`config.mk`:
```
export PLATFORM = ihp-sg13g2
export DESIGN_NAME = ats21_cmd_issuer
export DESIGN_NICKNAME = d
export VERILOG_FILES = /design/src/rtl/ats21_cmd_issuer.sv
export SDC_FILE = /design/constraint.sdc
export NUM_CORES = 1
export LEC_CHECK = 0
export ABC_AREA = 1
export ABC_CLOCK_PERIOD_IN_PS = 1600
export BUFFER_PORTS_ARGS = -buffer_cell sg13g2_buf_4
export CORE_ASPECT_RATIO = 0.5
export CORE_MARGIN = 25
export CORE_UTILIZATION = 45
export CTS_CLUSTER_DIAMETER = 40
export CTS_CLUSTER_SIZE = 8
export DETAILED_ROUTE_END_ITERATION = 8
export SLEW_MARGIN = 5
export SYNTH_ARGS = -nofsm -noshare
export SYNTH_HDL_FRONTEND = slang
export SYNTH_SLANG_ARGS = --single-unit
```
`constraint.sdc`:
```
create_clock -name clk -period 1.6 [get_ports clk]
set_input_delay 0.32 -clock clk [delete_from_list [all_inputs] [get_ports clk]]
set_output_delay 0.32 -clock clk [all_outputs]
set_load 0.01 [all_outputs]
```
`src/rtl/ats21_cmd_issuer.sv`:
```
// rtl/ats21_cmd_issuer.sv - dual-channel command FIFOs paired onto a 16-bit two-beat req/ready bus

module ats21_cmd_fifo #(
    parameter int DEPTH = 4,
    parameter int CW    = $clog2(DEPTH + 1)
) (
    input  logic          clk,
    input  logic          reset,
    input  logic          valid,
    input  logic [31:0]   cmd,
    input  logic          pop,
    output logic [31:0]   head,
    output logic [CW-1:0] count,
    output logic          full,
    output logic          ovf
);
    localparam int PW = $clog2(DEPTH);

    logic [31:0]   mem [DEPTH];
    logic [PW-1:0] wr_ptr;
    logic [PW-1:0] rd_ptr;
    logic          accept;
    logic          take;

    // Full is judged before the edge, so a same-edge pop never frees room for a push.
    assign full   = (count == CW'(DEPTH));
    assign accept = valid && !full;
    assign take   = pop && (count != '0);
    assign head   = mem[rd_ptr];

    always_ff @(posedge clk) begin
        if (!reset && accept) begin
            mem[wr_ptr] <= cmd;
        end
    end

    always_ff @(posedge clk) begin
        if (reset) begin
            wr_ptr <= '0;
            rd_ptr <= '0;
            count  <= '0;
            ovf    <= 1'b0;
        end else begin
            if (accept) begin
                wr_ptr <= wr_ptr + 1'b1;
            end
            if (take) begin
                rd_ptr <= rd_ptr + 1'b1;
            end
            if (valid && full) begin
                ovf <= 1'b1;
            end
            case ({accept, take})
                2'b10:   count <= count + 1'b1;
                2'b01:   count <= count - 1'b1;
                default: count <= count;
            endcase
        end
    end
endmodule

module ats21_cmd_issuer #(
    parameter int DEPTH = 4,
    parameter int CW    = $clog2(DEPTH + 1)
) (
    input  logic          clk,
    input  logic          reset,
    input  logic          a_valid,
    input  logic [31:0]   a_cmd,
    output logic          a_full,
    output logic [CW-1:0] a_count,
    input  logic          b_valid,
    input  logic [31:0]   b_cmd,
    output logic          b_full,
    output logic [CW-1:0] b_count,
    input  logic          ready,
    output logic          req,
    output logic [15:0]   ctrlA,
    output logic [15:0]   ctrlB,
    output logic          busy,
    output logic [1:0]    err
);
    typedef enum logic [1:0] {IDLE, UPPER, LOWER} state_t;

    state_t      state;
    logic [31:0] a_head;
    logic [31:0] b_head;
    logic [15:0] pa_lo;
    logic [15:0] pb_lo;
    logic        a_ne;
    logic        b_ne;
    logic        accepted;
    logic        load;
    logic [31:0] next_a;
    logic [31:0] next_b;
    logic        a_ovf;
    logic        b_ovf;

    ats21_cmd_fifo #(.DEPTH(DEPTH), .CW(CW)) u_fifo_a (
        .clk   (clk),
        .reset (reset),
        .valid (a_valid),
        .cmd   (a_cmd),
        .pop   (load && a_ne),
        .head  (a_head),
        .count (a_count),
        .full  (a_full),
        .ovf   (a_ovf)
    );

    ats21_cmd_fifo #(.DEPTH(DEPTH), .CW(CW)) u_fifo_b (
        .clk   (clk),
        .reset (reset),
        .valid (b_valid),
        .cmd   (b_cmd),
        .pop   (load && b_ne),
        .head  (b_head),
        .count (b_count),
        .full  (b_full),
        .ovf   (b_ovf)
    );

    assign a_ne     = (a_count != '0);
    assign b_ne     = (b_count != '0);
    assign accepted = req && ready;
    // A new pair loads from IDLE regardless of ready, or right as the lower beat is taken.
    assign load     = (a_ne || b_ne) && ((state == IDLE) || (state == LOWER && accepted));
    assign next_a   = a_ne ? a_head : 32'h0;
    assign next_b   = b_ne ? b_head : 32'h0;
    assign busy     = (state != IDLE) || a_ne || b_ne;
    assign err      = {b_ovf, a_ovf};

    // Only the lower halves need holding; upper halves go straight to the bus at load.
    always_ff @(posedge clk) begin
        if (reset) begin
            state <= IDLE;
            req   <= 1'b0;
            ctrlA <= '0;
            ctrlB <= '0;
            pa_lo <= '0;
            pb_lo <= '0;
        end else if (load) begin
            state <= UPPER;
            req   <= 1'b1;
            ctrlA <= next_a[31:16];
            ctrlB <= next_b[31:16];
            pa_lo <= next_a[15:0];
            pb_lo <= next_b[15:0];
        end else begin
            case (state)
                UPPER: begin
                    if (accepted) begin
                        state <= LOWER;
                        ctrlA <= pa_lo;
                        ctrlB <= pb_lo;
                    end
                end
                LOWER: begin
                    if (accepted) begin
                        state <= IDLE;
                        req   <= 1'b0;
                        ctrlA <= '0;
                        ctrlB <= '0;
                    end
                end
                default: begin
                    state <= IDLE;
                    req   <= 1'b0;
                    ctrlA <= '0;
                    ctrlB <= '0;
                end
            endcase
        end
    end
endmodule

```
`ihp-sg13g2_excerpts/config.mk`:
```
# From ihp-sg13g2/config.mk (excerpt)
# A value set with ?= is a default, which the design's own settings replace.
export DONT_USE_CELLS += \
sg13g2_lgcp_1 \
sg13g2_sighold \
sg13g2_slgcp_1 \
sg13g2_dfrbp_2
export IO_PLACER_V ?= Metal2
export IO_PLACER_H ?= Metal3
export CORE_MARGIN ?= 17.5
export PLACE_DENSITY ?= 0.65
export MIN_ROUTING_LAYER    ?= Metal2
export MAX_ROUTING_LAYER    ?= Metal5
```
`ihp-sg13g2_excerpts/tech.lef`:
```
# From ihp-sg13g2/lef/sg13g2_tech.lef (excerpt)
LAYER Metal1
  TYPE ROUTING ;
  DIRECTION HORIZONTAL ;
  PITCH 0.42 ;
  WIDTH 0.16 ;
END Metal1
LAYER Metal2
  TYPE ROUTING ;
  DIRECTION VERTICAL ;
  PITCH 0.48 ;
  WIDTH 0.20 ;
END Metal2
LAYER Metal3
  TYPE ROUTING ;
  DIRECTION HORIZONTAL ;
  PITCH 0.42 ;
  WIDTH 0.20 ;
END Metal3
LAYER Metal4
  TYPE ROUTING ;
  DIRECTION VERTICAL ;
  PITCH 0.48 ;
  WIDTH 0.20 ;
END Metal4
LAYER Metal5
  TYPE ROUTING ;
  DIRECTION HORIZONTAL ;
  PITCH 0.42 ;
  WIDTH 0.20 ;
END Metal5
# From ihp-sg13g2/lef/sg13g2_stdcell.lef (excerpt)
SITE CoreSite
  CLASS CORE ;
  SIZE 0.48 BY 3.78 ;
END CoreSite
```
`ihp-sg13g2_excerpts/setRC.tcl`:
```
# From ihp-sg13g2/setRC.tcl (excerpt)
# kohm/um and pF/um, for estimates until the routed wires are extracted.
set_layer_rc -layer Metal2 -resistance 2.53519E-03 -capacitance 1.69121E-04
set_layer_rc -layer Metal3 -resistance 1.54329E-03 -capacitance 1.82832E-04
set_layer_rc -layer Metal4 -resistance 6.31424E-04 -capacitance 1.66454E-04
set_layer_rc -layer Metal5 -resistance 6.84051E-04 -capacitance 8.57431E-05
set_wire_rc -signal -resistance 2.07259E-03 -capacitance 1.73072E-04
set_wire_rc -clock -resistance 2.48603E-03 -capacitance 1.44812E-04
```
`ihp-sg13g2_excerpts/cells.lib`:
```
/* An excerpt, not the whole library; the values are those that the flow read. Cells: for some kinds
   of gate, the type with the most instances after synthesis (run 1). Some cells of the worst setup
   path after layout (run 1) are included. Some of that path's arcs have their delay table, in full.
   Further tables are examples, with their first few index points only. Everything else is left out.
   */
/* ihp-sg13g2/lib/sg13g2_stdcell_typ_1p20V_25C.lib */
library (sg13g2_stdcell_typ_1p20V_25C) {
  delay_model : table_lookup;
  capacitive_load_unit (1,pf);
  leakage_power_unit : "1pW";
  time_unit : "1ns";
  voltage_unit : "1V";
  nom_temperature : 25;
  nom_voltage : 1.2;
  operating_conditions (sg13g2_stdcell_typ_1p20V_25C) {
    process : 1;
    temperature : 25;
    voltage : 1.2;
  }
  lu_table_template (TIMING_DELAY_7x7ds1) {
    variable_1 : input_net_transition;
    variable_2 : total_output_net_capacitance;
  }
  power_lut_template (passive_POWER_7x1ds1) {
    variable_1 : input_transition_time;
  }
  cell (sg13g2_buf_2) {
    area : 9.072;
    pin (X) {
      direction : "output";
      function : "A";
      timing () {
        related_pin : "A";
        timing_sense : positive_unate;
        timing_type : combinational;
        cell_fall (TIMING_DELAY_7x7ds1) {
          index_1 ("0.0186, 0.0966, 0.174, 0.3294, 0.6408, 1.263, 2.5074");
          index_2 ("0.001, 0.0468, 0.078, 0.1296, 0.216, 0.36, 0.6");
          values ( \
            "0.0610477, 0.122568, 0.157706, 0.215185, 0.311077, 0.470558, 0.736255", \
            "0.0973287, 0.160149, 0.195372, 0.252816, 0.348678, 0.508213, 0.773823", \
            "0.121182, 0.185907, 0.221283, 0.278717, 0.374545, 0.533945, 0.799671", \
            "0.154834, 0.224317, 0.259635, 0.317004, 0.4127, 0.572011, 0.837483", \
            "0.200369, 0.278554, 0.314848, 0.371552, 0.466412, 0.625818, 0.890958", \
            "0.25536, 0.348347, 0.386094, 0.442896, 0.537948, 0.696205, 0.961124", \
            "0.323575, 0.436744, 0.478766, 0.539276, 0.635419, 0.794093, 1.05872" \
          );
        }
      }
    }
    pin (A) {
      direction : "input";
      capacitance : 0.00261926;
      rise_capacitance : 0.002663;
      fall_capacitance : 0.00257552;
    }
  }
  cell (sg13g2_dfrbpq_1) {
    area : 48.9888;
    cell_leakage_power : 510.516;
    pin (Q) {
      direction : "output";
      function : "IQ";
      timing () {
        related_pin : "CLK";
        timing_sense : non_unate;
        timing_type : rising_edge;
        cell_rise (TIMING_DELAY_7x7ds1) {
          index_1 ("0.0186, 0.0966, 0.174, 0.3294, 0.6408, 1.263, 2.5074");
          index_2 ("0.001, 0.0234, 0.039, 0.0648, 0.108, 0.18, 0.3");
          values ( \
            "0.156312, 0.221556, 0.264872, 0.336742, 0.456284, 0.655461, 0.98727", \
            "0.193883, 0.259702, 0.303134, 0.374646, 0.494267, 0.693571, 1.02603", \
            "0.219552, 0.28525, 0.328671, 0.400172, 0.519756, 0.718981, 1.05283", \
            "0.258003, 0.323679, 0.367198, 0.438686, 0.558207, 0.75734, 1.0894", \
            "0.313349, 0.378983, 0.422406, 0.494019, 0.613563, 0.812697, 1.14462", \
            "0.389671, 0.455303, 0.498808, 0.570266, 0.689911, 0.889149, 1.22102", \
            "0.492522, 0.55849, 0.601935, 0.673454, 0.793027, 0.992345, 1.32417" \
          );
        }
      }
    }
    pin (CLK) {
      direction : "input";
      capacitance : 0.00276968;
      rise_capacitance : 0.00296935;
      fall_capacitance : 0.00253673;
      internal_power () {
        rise_power (passive_POWER_7x1ds1) {
          index_1 ("0.0186, 0.0966");
          values ( \
            "0.0110468, 0.0106605" \
          );
        }
      }
    }
    pin (D) {
      direction : "input";
      capacitance : 0.00141962;
      rise_capacitance : 0.00140953;
      fall_capacitance : 0.00142972;
    }
    pin (RESET_B) {
      direction : "input";
      capacitance : 0.00508666;
      rise_capacitance : 0.00509659;
      fall_capacitance : 0.00507838;
    }
    ff (IQ,IQN) {
      clear : "RESET_B'";
      clocked_on : "CLK";
      next_state : "D";
    }
  }
  cell (sg13g2_nand2_1) {
    area : 7.2576;
    cell_leakage_power : 81.2456;
    pin (Y) {
      direction : "output";
      function : "!(A*B)";
    }
    pin (A) {
      direction : "input";
      capacitance : 0.00288593;
      rise_capacitance : 0.00292764;
      fall_capacitance : 0.00284422;
    }
    pin (B) {
      direction : "input";
      capacitance : 0.00297812;
      rise_capacitance : 0.00309603;
      fall_capacitance : 0.0028602;
    }
  }
  cell (sg13g2_o21ai_1) {
    area : 9.072;
    cell_leakage_power : 126.64;
    pin (Y) {
      direction : "output";
      function : "!((A1+A2)*B1)";
      timing () {
        related_pin : "A2";
        timing_sense : negative_unate;
        timing_type : combinational;
        cell_rise (TIMING_DELAY_7x7ds1) {
          index_1 ("0.0186, 0.0966, 0.174, 0.3294, 0.6408, 1.263, 2.5074");
          index_2 ("0.001, 0.0234, 0.039, 0.0648, 0.108, 0.18, 0.3");
          values ( \
            "0.0584838, 0.216364, 0.323736, 0.501108, 0.797254, 1.29094, 2.11355", \
            "0.0878974, 0.251992, 0.359716, 0.537206, 0.834034, 1.32767, 2.1505", \
            "0.108542, 0.286795, 0.394957, 0.572486, 0.869307, 1.3633, 2.186", \
            "0.138326, 0.351492, 0.466028, 0.646014, 0.942668, 1.43697, 2.25916", \
            "0.182284, 0.454787, 0.590403, 0.787454, 1.09313, 1.58775, 2.4096", \
            "0.246029, 0.602823, 0.773941, 1.01491, 1.36082, 1.8818, 2.7062", \
            "0.341258, 0.812032, 1.03885, 1.34698, 1.78162, 2.39048, 3.28783" \
          );
        }
      }
    }
    pin (A1) {
      direction : "input";
      capacitance : 0.00337155;
      rise_capacitance : 0.00346418;
      fall_capacitance : 0.00327892;
    }
    pin (A2) {
      direction : "input";
      capacitance : 0.0033406;
      rise_capacitance : 0.00352754;
      fall_capacitance : 0.00315366;
    }
    pin (B1) {
      direction : "input";
      capacitance : 0.00320963;
      rise_capacitance : 0.00329962;
      fall_capacitance : 0.00311964;
    }
  }
}
```
## Cells and area after synthesis (run 1), for the excerpt's cell types

Cells by type:

| cell type | count | area of all instances (um^2) |
|---|---|---|
| o21ai_1 | 410 | 3719.5 |
| dfrbpq_1 | 343 | 16803.2 |
| nand2_1 | 311 | 2257.1 |
| buf_2 | 46 | 417.3 |
| other types (22) | 652 | 5995.5 |
| all cells | 1762 | 29192.6 |

## Slew, load and delay along the final worst setup path (run 1)

Loads are pin plus wire capacitance. Wire resistance can move a delay away from a plain table lookup.

| launch | value |
|---|---|
| kind | flip-flop to flip-flop |
| clock arrival at the launching flip-flop | 0.2795 ns |

Arc by arc:

| cell type | timing arc | edge in and out | wire delay to the input (ns) | input transition (ns) | fanout | load (pF) | cell delay (ns) |
|---|---|---|---|---|---|---|---|
| dfrbpq_1 | CLK to Q | rise to rise | 0.0000 | 0.0238 | 4 | 0.0231 | 0.2231 |
| nor2_2 | A to Y | rise to fall | 0.0002 | 0.1001 | 4 | 0.0245 | 0.0946 |
| nand2_1 | A to Y | fall to rise | 0.0002 | 0.0625 | 2 | 0.0077 | 0.0574 |
| nand2_1 | A to Y | rise to fall | 0.0001 | 0.0522 | 4 | 0.0281 | 0.1609 |
| nor2_1 | B to Y | fall to rise | 0.0006 | 0.1668 | 3 | 0.0145 | 0.1679 |
| nand2_1 | A to Y | rise to fall | 0.0001 | 0.1532 | 3 | 0.0177 | 0.1585 |
| buf_2 | A to X | fall to fall | 0.0003 | 0.1333 | 8 | 0.0458 | 0.1696 |
| buf_1 | A to X | fall to fall | 0.0017 | 0.0848 | 8 | 0.0370 | 0.1670 |
| o21ai_1 | A2 to Y | fall to rise | 0.0005 | 0.1199 | 1 | 0.0040 | 0.1165 |

| end of the path | value |
|---|---|
| data arrival time | 1.5986 ns |
| data required time | 1.7475 ns |
| slack | 0.1489 ns |

==> results of run 1 <==
==> area by class of cell <==
cell class | count | area (sq um) | share of cell area
inverter | 151 | 847 | 0.0230
tie | 343 | 2490 | 0.0675
clock buffer | 70 | 3090 | 0.0838
clock inverter | 23 | 145 | 0.00394
multi-input combinational | 1132 | 9990 | 0.271
sequential | 343 | 16800 | 0.456
timing repair buffer | 336 | 3500 | 0.0949
==> cells by family after synthesis <==
kind of cell              after synthesis  share of synthesized area
AOI/OAI and AO/OA                     606                      0.190
and+or+nand+nor                       494                      0.132
DFF                                   343                      0.576
buffers and inverters                 286                     0.0820
muxes                                  30                     0.0186
xor gates and xnor gates                2                   0.000994
other                                   1                   0.000249
==> per-layer routing <==
metal   vias to the layer above  routed length [um]  share of wire
Metal1                     7042                   -              -
Metal2                     5675               31000           0.55
Metal3                      145               24100           0.43
Metal4                        4                 901          0.016
Metal5                        -                  19        0.00034
==> synthesized netlist by cell type, drive strengths merged (13+ instances only) <==
| library cell | n | area (sq um) |
|---|---|---|
| o21ai | 410 | 3720 |
| dfrbpq | 343 | 16800 |
| nand2 | 317 | 2320 |
| a21oi | 164 | 1490 |
| inv | 151 | 847 |
| buf | 135 | 1550 |
| nor2 | 55 | 425 |
| nand3 | 49 | 445 |
| nand2b | 48 | 435 |
| a22oi | 30 | 325 |
| mux2 | 30 | 544 |
| nor3 | 13 | 118 |
==> worst paths after layout <==
| check | end | slack [ns] |
|---|---|---|
| worst max-delay path | u_fifo_a.mem[3][1] | 0.15 |
| worst min-delay path | u_fifo_a.ovf | 0.22 |
| worst max register to register | u_fifo_a.mem[3][1] | 0.15 |
| worst min register to register | u_fifo_b.ovf | 0.28 |
==> flip-flops by register name, indices dropped and copies added, names as in the netlist, named ones only <==
name / cells
u_fifo_b.count: 3
u_fifo_b.rd_ptr: 2
u_fifo_a.wr_ptr: 2
u_fifo_b.mem: 128
u_fifo_a.rd_ptr: 2
u_fifo_b.wr_ptr: 2
u_fifo_b.ovf: 1
req: 1
ctrlB: 16
pa_lo: 16
ctrlA: 16
u_fifo_a.ovf: 1
u_fifo_a.mem: 128
pb_lo: 16
u_fifo_a.count: 3
state: 2
==> power breakdown <==
part | total (mW) | switching (mW) | internal (mW)
logic | 7.02 | 4.13 | 2.90
clock network | 9.10 | 2.87 | 6.22
registers | 16.8 | 1.11 | 15.7
==> per-stage QoR <==
stage | worst slack (ns) | power (mW) | hold WS (ns)
floorplan | 0.401 | 21.5 | 0.260
global placement | 0.0847 | 23.8 | 0.275
global route | -0.00670 | 34.5 | 0.191
finish | 0.149 | 33.0 | 0.217
CTS | 0.0631 | 33.1 | 0.183
detailed placement | 0.0793 | 23.9 | 0.279
==> what timing repair did <==
action | CTS | global route
hold endpoints to repair | 0 | 0
setup buffers | 0 | 2
setup endpoints to repair | 0 | 12
==> impl_metrics.tcl, run 1 <==
set metrics [dict create \
    clock-sinks 343 \
    total_wirelength_of_the_detailed_routed_design_mm 56.0 \
    post_drt_via_cell_ratio 5.37 \
    slew_violations 0 \
    drt_first_pass_iters 4 \
    diodes_inserted 0 \
    vdd_drop_max_mv 21.9 \
    n_fill_cell 3490 \
    clockBufferDepth 3 \
    post-route-period-util 0.907 \
    ys.warnings.count 1 \
    data_arrival_time_of_the_critical_path_ns 1.60 \
    buffer_ports.inserted 112 \
    synth_area_sq_mm 0.0292 \
    clock-root-buffer "sg13g2_buf_16" \
    nWellTaps 0 \
    hold_violations 0 \
    die-width_um 410 \
    seq_area_frac_synth 0.576 \
    tritoncts "built" \
    power_density_mw_per_mm2 894 \
    num_vias 12900 \
    ant_nets 0 \
    criticalPathCategory "reg2reg" \
    area_delta_synth_final_pct 26.3 \
    post_synth_inst_count 1762 \
    final_global_route_overflow_total 0 \
    worstReg2RegStart "u_fifo_a.count[0]" \
    numCtsBuffers 59 \
    final_design_area_no_fill_sq_mm 0.0369 \
    outcome "complete, no violations" \
    power.static_leakage_nw 1910 \
    worstPathMaxFanout 8 \
    final.setup_skew_ns 0.00497 \
    hold-path-cell-count 2 \
    crit_start "u_fifo_a.count[0]" \
    fmax_mhz 689 \
    setup_tns_ns 0 \
    slowest_stage "sg13g2_dfrbpq_1" \
    placeable_core_region_sq_mm 0.0639 \
    grt_max_degree 9 \
    worst-slew-pin-transition_ns 0.360 \
    antenna_found_initial 0 \
    drv_cap 0 \
    cp-start-kind "flip-flop" \
    chipHeight_um 230 \
    worstPathBufferInverterCount 2 \
    drv_fanout 0 \
    htree_levels 3 \
    first_pass_grt_wire_length_mm 87.6 \
    synth_area_per_cell_sq_um 16.6 \
    synthFlopType "sg13g2_dfrbpq_1" \
    detailed_place_hpwl_mm 43.3 \
    final.min_clock_period_ns 1.45 \
    vias_in_the_first_global_route 13400 \
    gp_congestion 0.449 \
    grt_util_metal4 0.000364 \
    clock_latency_ns 0.28 \
    site_rows 47 \
    groute.layer.metal3.usage 0.124 \
    cp-end-kind "flip-flop" \
    dp_cells 2303 \
    fin_util 0.577 \
    layout-drive-gt1-share 0.109 \
    most-common-layout-cells "sg13g2_o21ai_1 (410), sg13g2_dfrbpq_1 (343), sg13g2_tiehi (343)" \
    grt.metal2_usage 0.194 \
    worst-path-stages 8 \
    final_common_cell "sg13g2_o21ai_1" \
    post_drt_wl_per_cell_um 23.3 \
    drc 0 \
    cp.required_ns 1.75 \
    yosysUniqueCellTypes 26 \
    ctsHoldBuffers 0 \
    worstRegToRegCells 8 \
    postSynthRegisterBits 343 \
    initial_core_util 0.457 \
    clkTransAtPathRegs_ns 0.02 \
    layoutNonFillerInstCount 2398 \
    place_area_sq_mm 0.0336 \
    gr-usage-all-layers 0.0776 \
    cpLargestDelayFamily "simple AND/OR/NAND/NOR gates" \
    nNetsFinal 2435 \
    ctsResizeCount 0 \
    setup_viol_count_final 0 \
    min-delay-start "reset" \
    cpPeakStageDelay_ns 0.22 \
    timing.critical_path.mode_cell "sg13g2_nand2_1" \
    ioPinCount 113 \
    top_usage_layer "Metal2" \
    maxSlewHeadroom 0.856 \
    crit_chain "nor2_2 -> nand2_1 -> nand2_1 -> nor2_1 -> nand2_1 -> buf_2 -> buf_1 -> o21ai_1" \
    drt_iter0_drc 554 \
    hold_class "in2reg" \
    dieArea_sq_mm 0.0944 \
]
Power figures use the tool's default switching activity.
==> run 2, diff against run 1 <==
Settings changed: CORE_UTILIZATION 45 to 30.
==> run 2 against run 1 <==
  * The flow now finishes with violations (fanout limit)
  * Setup slack better by 0.017 ns
  * Sequential share of layout area fell by 0.95 points
  * Combinational power is 0.6% lower
  * Die area rose by 41%
  * Clock power up 21%
  * Clock skew increased by 0.012 ns
  * Critical path type is now reg2out
==> impl_metrics.tcl, run 2 (same netlist as run 1, synthesis figures left out) <==
set metrics [dict create \
    nWellTaps 0 \
    vias_in_the_first_global_route 13300 \
    worstPathMaxFanout 4 \
    drt_iter0_drc 641 \
    reg_top3 "u_fifo_a.mem: 128 flops, u_fifo_b.mem: 128 flops" \
    hold_class "in2reg" \
    clock-root-buffer "sg13g2_buf_16" \
    worst-slew-pin-transition_ns 0.267 \
    final.setup_skew_ns 0.0172 \
    p_total_mw 34.9 \
    layoutNonFillerInstCount 2427 \
    clock_latency_ns 0.32 \
    chipHeight_um 271 \
    cp.required_ns 1.28 \
    slew_violations 0 \
    grt_max_degree 17 \
    nNetsFinal 2454 \
    cpPeakStageDelay_ns 0.21 \
    power.static_leakage_nw 3830 \
    detailed_place_hpwl_mm 45.9 \
    site_rows 57 \
    place_area_sq_mm 0.0336 \
    final_common_cell "sg13g2_o21ai_1" \
    violations_in_the_final_reports "fanout limit" \
    data_arrival_time_of_the_critical_path_ns 1.11 \
    hold_slack_ns 0.187 \
    num_vias 13000 \
    clockBufferDepth 3 \
    numCtsBuffers 77 \
    final_design_area_no_fill_sq_mm 0.0376 \
    pre_cts_slack_ns 0.122 \
    post_drt_via_cell_ratio 5.36 \
    ant_nets 0 \
    diodes_inserted 0 \
    setup_tns_ns 0 \
    final_global_route_overflow_total 0 \
    fin_util 0.396 \
    cp-end-kind "output port" \
    first_pass_grt_wire_length_mm 90.7 \
    slowest_stage "sg13g2_dfrbpq_1" \
    clkTransAtPathRegs_ns 0.02 \
    crit_chain "nor2_2 -> nand2_2 -> inv_4 -> nand3_1 -> buf_4" \
    setup_repair_after_global_routing_missed_its_margin "false" \
    layout-drive-gt1-share 0.114 \
    most-common-layout-cells "sg13g2_o21ai_1 (410), sg13g2_dfrbpq_1 (343), sg13g2_tiehi (343)" \
    ctsHoldBuffers 0 \
    total_wirelength_of_the_detailed_routed_design_mm 59.0 \
    fmax_mhz 697 \
    outcome "complete, but fails checks" \
    drv_fanout 1 \
    antenna_found_initial 0 \
    cp-start-kind "flip-flop" \
    die-width_um 491 \
    setup_viol_count_final 0 \
    criticalPathCategory "reg2out" \
    power_density_mw_per_mm2 926 \
    drt_first_pass_iters 5 \
    htree_levels 4 \
    gp_congestion 0.459 \
    post_drt_wl_per_cell_um 24.3 \
    tritoncts "built" \
    n_fill_cell 5849 \
    buffer_ports.inserted 112 \
    drv_cap 0 \
    cpLargestDelayFamily "simple AND/OR/NAND/NOR gates" \
    ioPinCount 113 \
    dieArea_sq_mm 0.133 \
    worstPathBufferInverterCount 2 \
    placeable_core_region_sq_mm 0.0949 \
    post-route-period-util 0.896 \
    final.min_clock_period_ns 1.43 \
    postLayoutSetupSlackWorst_ns 0.166 \
    gr-usage-all-layers 0.0573 \
    drc 0 \
    maxSlewHeadroom 0.894 \
    dp_cells 2304 \
    initial_core_util 0.307 \
    vdd_drop_max_mv 16.5 \
    area_delta_synth_final_pct 28.9 \
    hold_violations 0 \
    clock-sinks 343 \
]
-- run 2: final timing paths --
| check | from | endpoint | slack, ns | depth (start not counted) |
|---|---|---|---|---|
| hold reg to reg | u_fifo_a.mem[2][13] | u_fifo_a.mem[2][13] | 0.28 | 2 |
| setup / recovery | u_fifo_a.count[0] | busy | 0.17 | 5 |
| hold / removal | reset | pb_lo[12] | 0.19 | 2 |
| setup reg to reg | u_fifo_a.count[0] | u_fifo_a.mem[0][15] | 0.21 | 10 |
-- run 2: cell type report --
type                            count  area, sq um  share of cell area
Clock buffer                       88         3840               0.102
Tie cell                          343         2490              0.0661
Timing Repair Buffer              337         3430              0.0912
Sequential cell                   343        16800               0.446
Clock inverter                     33          234             0.00622
Inverter                          151          847              0.0225
Multi-Input combinational cell   1132         9990               0.265
-- run 2: power by group --
group,total [mW],switching (mW),internal [mW]
sequential,16.9,1.17,15.7
combinational,6.98,4.06,2.92
clock,11.0,3.21,7.75
total,34.9,8.44,26.4
-- run 2: routing by layer --
metal   up-vias  track usage  wire [um]
Metal1     7089            -          -
Metal2     5723        0.146      33400
Metal3      190       0.0862      23900
Metal4        0      0.00338       1770
Metal5        -            0          0
-- run 2: timing repair --
item	in CTS	in global routing
gates resized for setup	0	1
setup buffers	0	2
endpoints found under the setup margin	0	5
==> run 3, diff against run 2 <==
Settings changed: CAP_MARGIN set to 30, CORE_UTILIZATION 30 to 42.
==> run 3 against run 2 <==
  * The flow now finishes without violations
  * Routed wire length fell by 4.8%
  * Flip-flop and latch count unchanged
  * Critical path depth is 3 higher
  * Hold slack gained 0.0081 ns
  * Register-to-register slack worse by 0.05 ns
  * Sequential power about the same
  * Clock-buffer cell count shrank 18
  * Maximum frequency down 0.35%
  * Largest cell class unchanged
  * Die area down 25%
  * First-iteration DRC count decreased by 9.7%
  * Via count down 0.83%
  * Clock skew down 0.011 ns
==> impl_metrics.tcl, run 3 (same netlist as run 1, synthesis figures left out) <==
set metrics [dict create \
    worstRegToRegCells 8 \
    share_clk_of_total_power 0.275 \
    crit_chain "nor2_2 -> nand2_1 -> nand2_1 -> nor2_1 -> nand2_1 -> buf_8 -> buf_4 -> o21ai_1" \
    post_cts_setup_bufs 0 \
    ctsHoldBuffers 0 \
    gate_power_share 0.214 \
    drt_first_pass_iters 4 \
    switching_share 0.245 \
    setup_tns_ns 0 \
    ant_nets 0 \
    total_wirelength_of_the_detailed_routed_design_mm 56.1 \
    min-delay-start "reset" \
    gp_congestion 0.459 \
    worst-path-stages 8 \
    setup_viol_count_final 0 \
    power.internal_mw 24.9 \
    grt_max_degree 9 \
    clock_latency_ns 0.29 \
    multi_input_area_sq_mm 0.00999 \
    drv_cap 0 \
    antenna_found_initial 0 \
    die-width_um 423 \
    worstReg2RegStart "u_fifo_a.count[0]" \
    clockBufferDepth 3 \
    area_delta_synth_final_pct 26.6 \
    tritoncts "built" \
    power_density_mw_per_mm2 892 \
    final_global_route_overflow_total 0 \
    hold-path-cell-count 2 \
    post_drt_wl_per_cell_um 23.4 \
    cpPeakStageDelay_ns 0.29 \
    vdd_drop_max_mv 28.1 \
    first_pass_grt_wire_length_mm 86.9 \
    hold_class "in2reg" \
    layout-drive-gt1-share 0.107 \
    dieArea_sq_mm 0.100 \
    worst_flop_to_flop_path_endpoint "u_fifo_a.mem[3][12]" \
    n_fill_cell 3709 \
    chipHeight_um 236 \
    outcome "complete, no violations" \
    setup_repair_after_global_routing_missed_its_margin "false" \
    timing.critical_path.mode_cell "sg13g2_nand2_1" \
    nNetsFinal 2439 \
    ioPinCount 113 \
    drv_fanout 0 \
    post-route-period-util 0.900 \
    most-common-layout-cells "sg13g2_o21ai_1 (410), sg13g2_dfrbpq_1 (343), sg13g2_tiehi (343)" \
    reg_top3 "u_fifo_a.mem: 128 flops, u_fifo_b.mem: 128 flops" \
    final.min_clock_period_ns 1.44 \
    cp.required_ns 1.75 \
    placeable_core_region_sq_mm 0.0675 \
    diodes_inserted 0 \
    power.static_leakage_nw 2140 \
    clock-sinks 343 \
    num_vias 12900 \
    drc 0 \
    slowest_stage "sg13g2_nand2_1" \
    ctsResizeCount 0 \
    fmax_mhz 695 \
    hold_violations 0 \
    drt_iter0_drc 579 \
    cpLargestDelayFamily "simple AND/OR/NAND/NOR gates" \
    p_sw_mw 8.07 \
    maxSlewHeadroom 0.882 \
    criticalPathCategory "reg2reg" \
    crit_start "u_fifo_a.count[0]" \
    worstPathMaxFanout 8 \
    p_total_mw 32.9 \
    slew_violations 0 \
    register_to_register_setup_slack_ns 0.16 \
    vias_in_the_first_global_route 13100 \
    cp-start-kind "flip-flop" \
    final.setup_skew_ns 0.00634 \
    post_drt_via_cell_ratio 5.36 \
    hold_path_end "u_fifo_a.count[0]" \
    buffer_ports.inserted 112 \
    power_frac_seq 0.511 \
    numCtsBuffers 58 \
    htree_levels 3 \
    final_common_cell "sg13g2_o21ai_1" \
    site_rows 48 \
    nWellTaps 0 \
    worstPathBufferInverterCount 2 \
    clock-root-buffer "sg13g2_buf_16" \
    cp-end-kind "flip-flop" \
    detailed_place_hpwl_mm 43.7 \
    final-seq-area_sq_mm 0.0168 \
    data_arrival_time_of_the_critical_path_ns 1.59 \
    worst-slew-pin-transition_ns 0.296 \
    clkTransAtPathRegs_ns 0.02 \
    initial_core_util 0.433 \
    gr-usage-all-layers 0.0728 \
]
run 3: per-layer routing:
layer | vias up | wire, um | GRT usage
Metal3 | 149 | 23500 | 0.113
Metal2 | 5693 | 31700 | 0.186
Metal1 | 7050 | - | -
Metal5 | - | 35 | 0
Metal4 | 2 | 923 | 0.0000854
run 3: power by group through the flow:
stage | sequential [mW] | combinational [mW] | clock [mW]
after global placement | 16.9 | 6.91 | 0
final | 16.8 | 7.04 | 9.07
after CTS | 16.9 | 7.10 | 9.15
after floorplan | 16.6 | 4.88 | 0
after detailed placement | 16.9 | 7.05 | 0
after global routing | 17.1 | 7.94 | 9.49
run 3: layout make-up:
type                    count  share of cell area
inverters                 151              0.0229
multi-input cells        1132               0.270
flip-flops and latches    343               0.455
clock buffers              70              0.0836
tie cells                 343              0.0674
repair buffers            341              0.0972
clock inverters            24             0.00393
run 3: worst register-to-register path: stages (launching register included):
cell and delay, ns:
sg13g2_dfrbpq_1 0.23, sg13g2_nor2_2 0.09, sg13g2_nand2_1 0.05, sg13g2_nand2_1 0.14, sg13g2_nor2_1 0.14, sg13g2_nand2_1 0.29
sg13g2_buf_8 0.17, sg13g2_buf_4 0.10, sg13g2_o21ai_1 0.10
run 3: how the worst max path moves through the flow:
stage	endpoint	slack, ns
after detailed placement	u_fifo_a.mem[3][19]	0.15
after floorplan	pa_lo[4]	0.40
after global routing	u_fifo_b.mem[1][20]	0.02
after CTS	u_fifo_b.mem[1][20]	0.13
after global placement	u_fifo_a.mem[3][22]	0.17
final	u_fifo_a.mem[3][12]	0.16
run 3: through the flow:
step | std cells | instance area [sq um] | hold WS, ns | setup WS (ns) | util
after global routing | 2404 | 37000 | 0.155 | 0.0232 | 0.548
after floorplan | 2104 | 31700 | 0.260 | 0.401 | -
after global placement | 2310 | 33700 | 0.275 | 0.166 | 0.500
after CTS | 2404 | 37000 | 0.155 | 0.133 | 0.548
final | 2404 | 37000 | 0.195 | 0.161 | 0.548
after detailed placement | 2310 | 33700 | 0.279 | 0.149 | 0.500
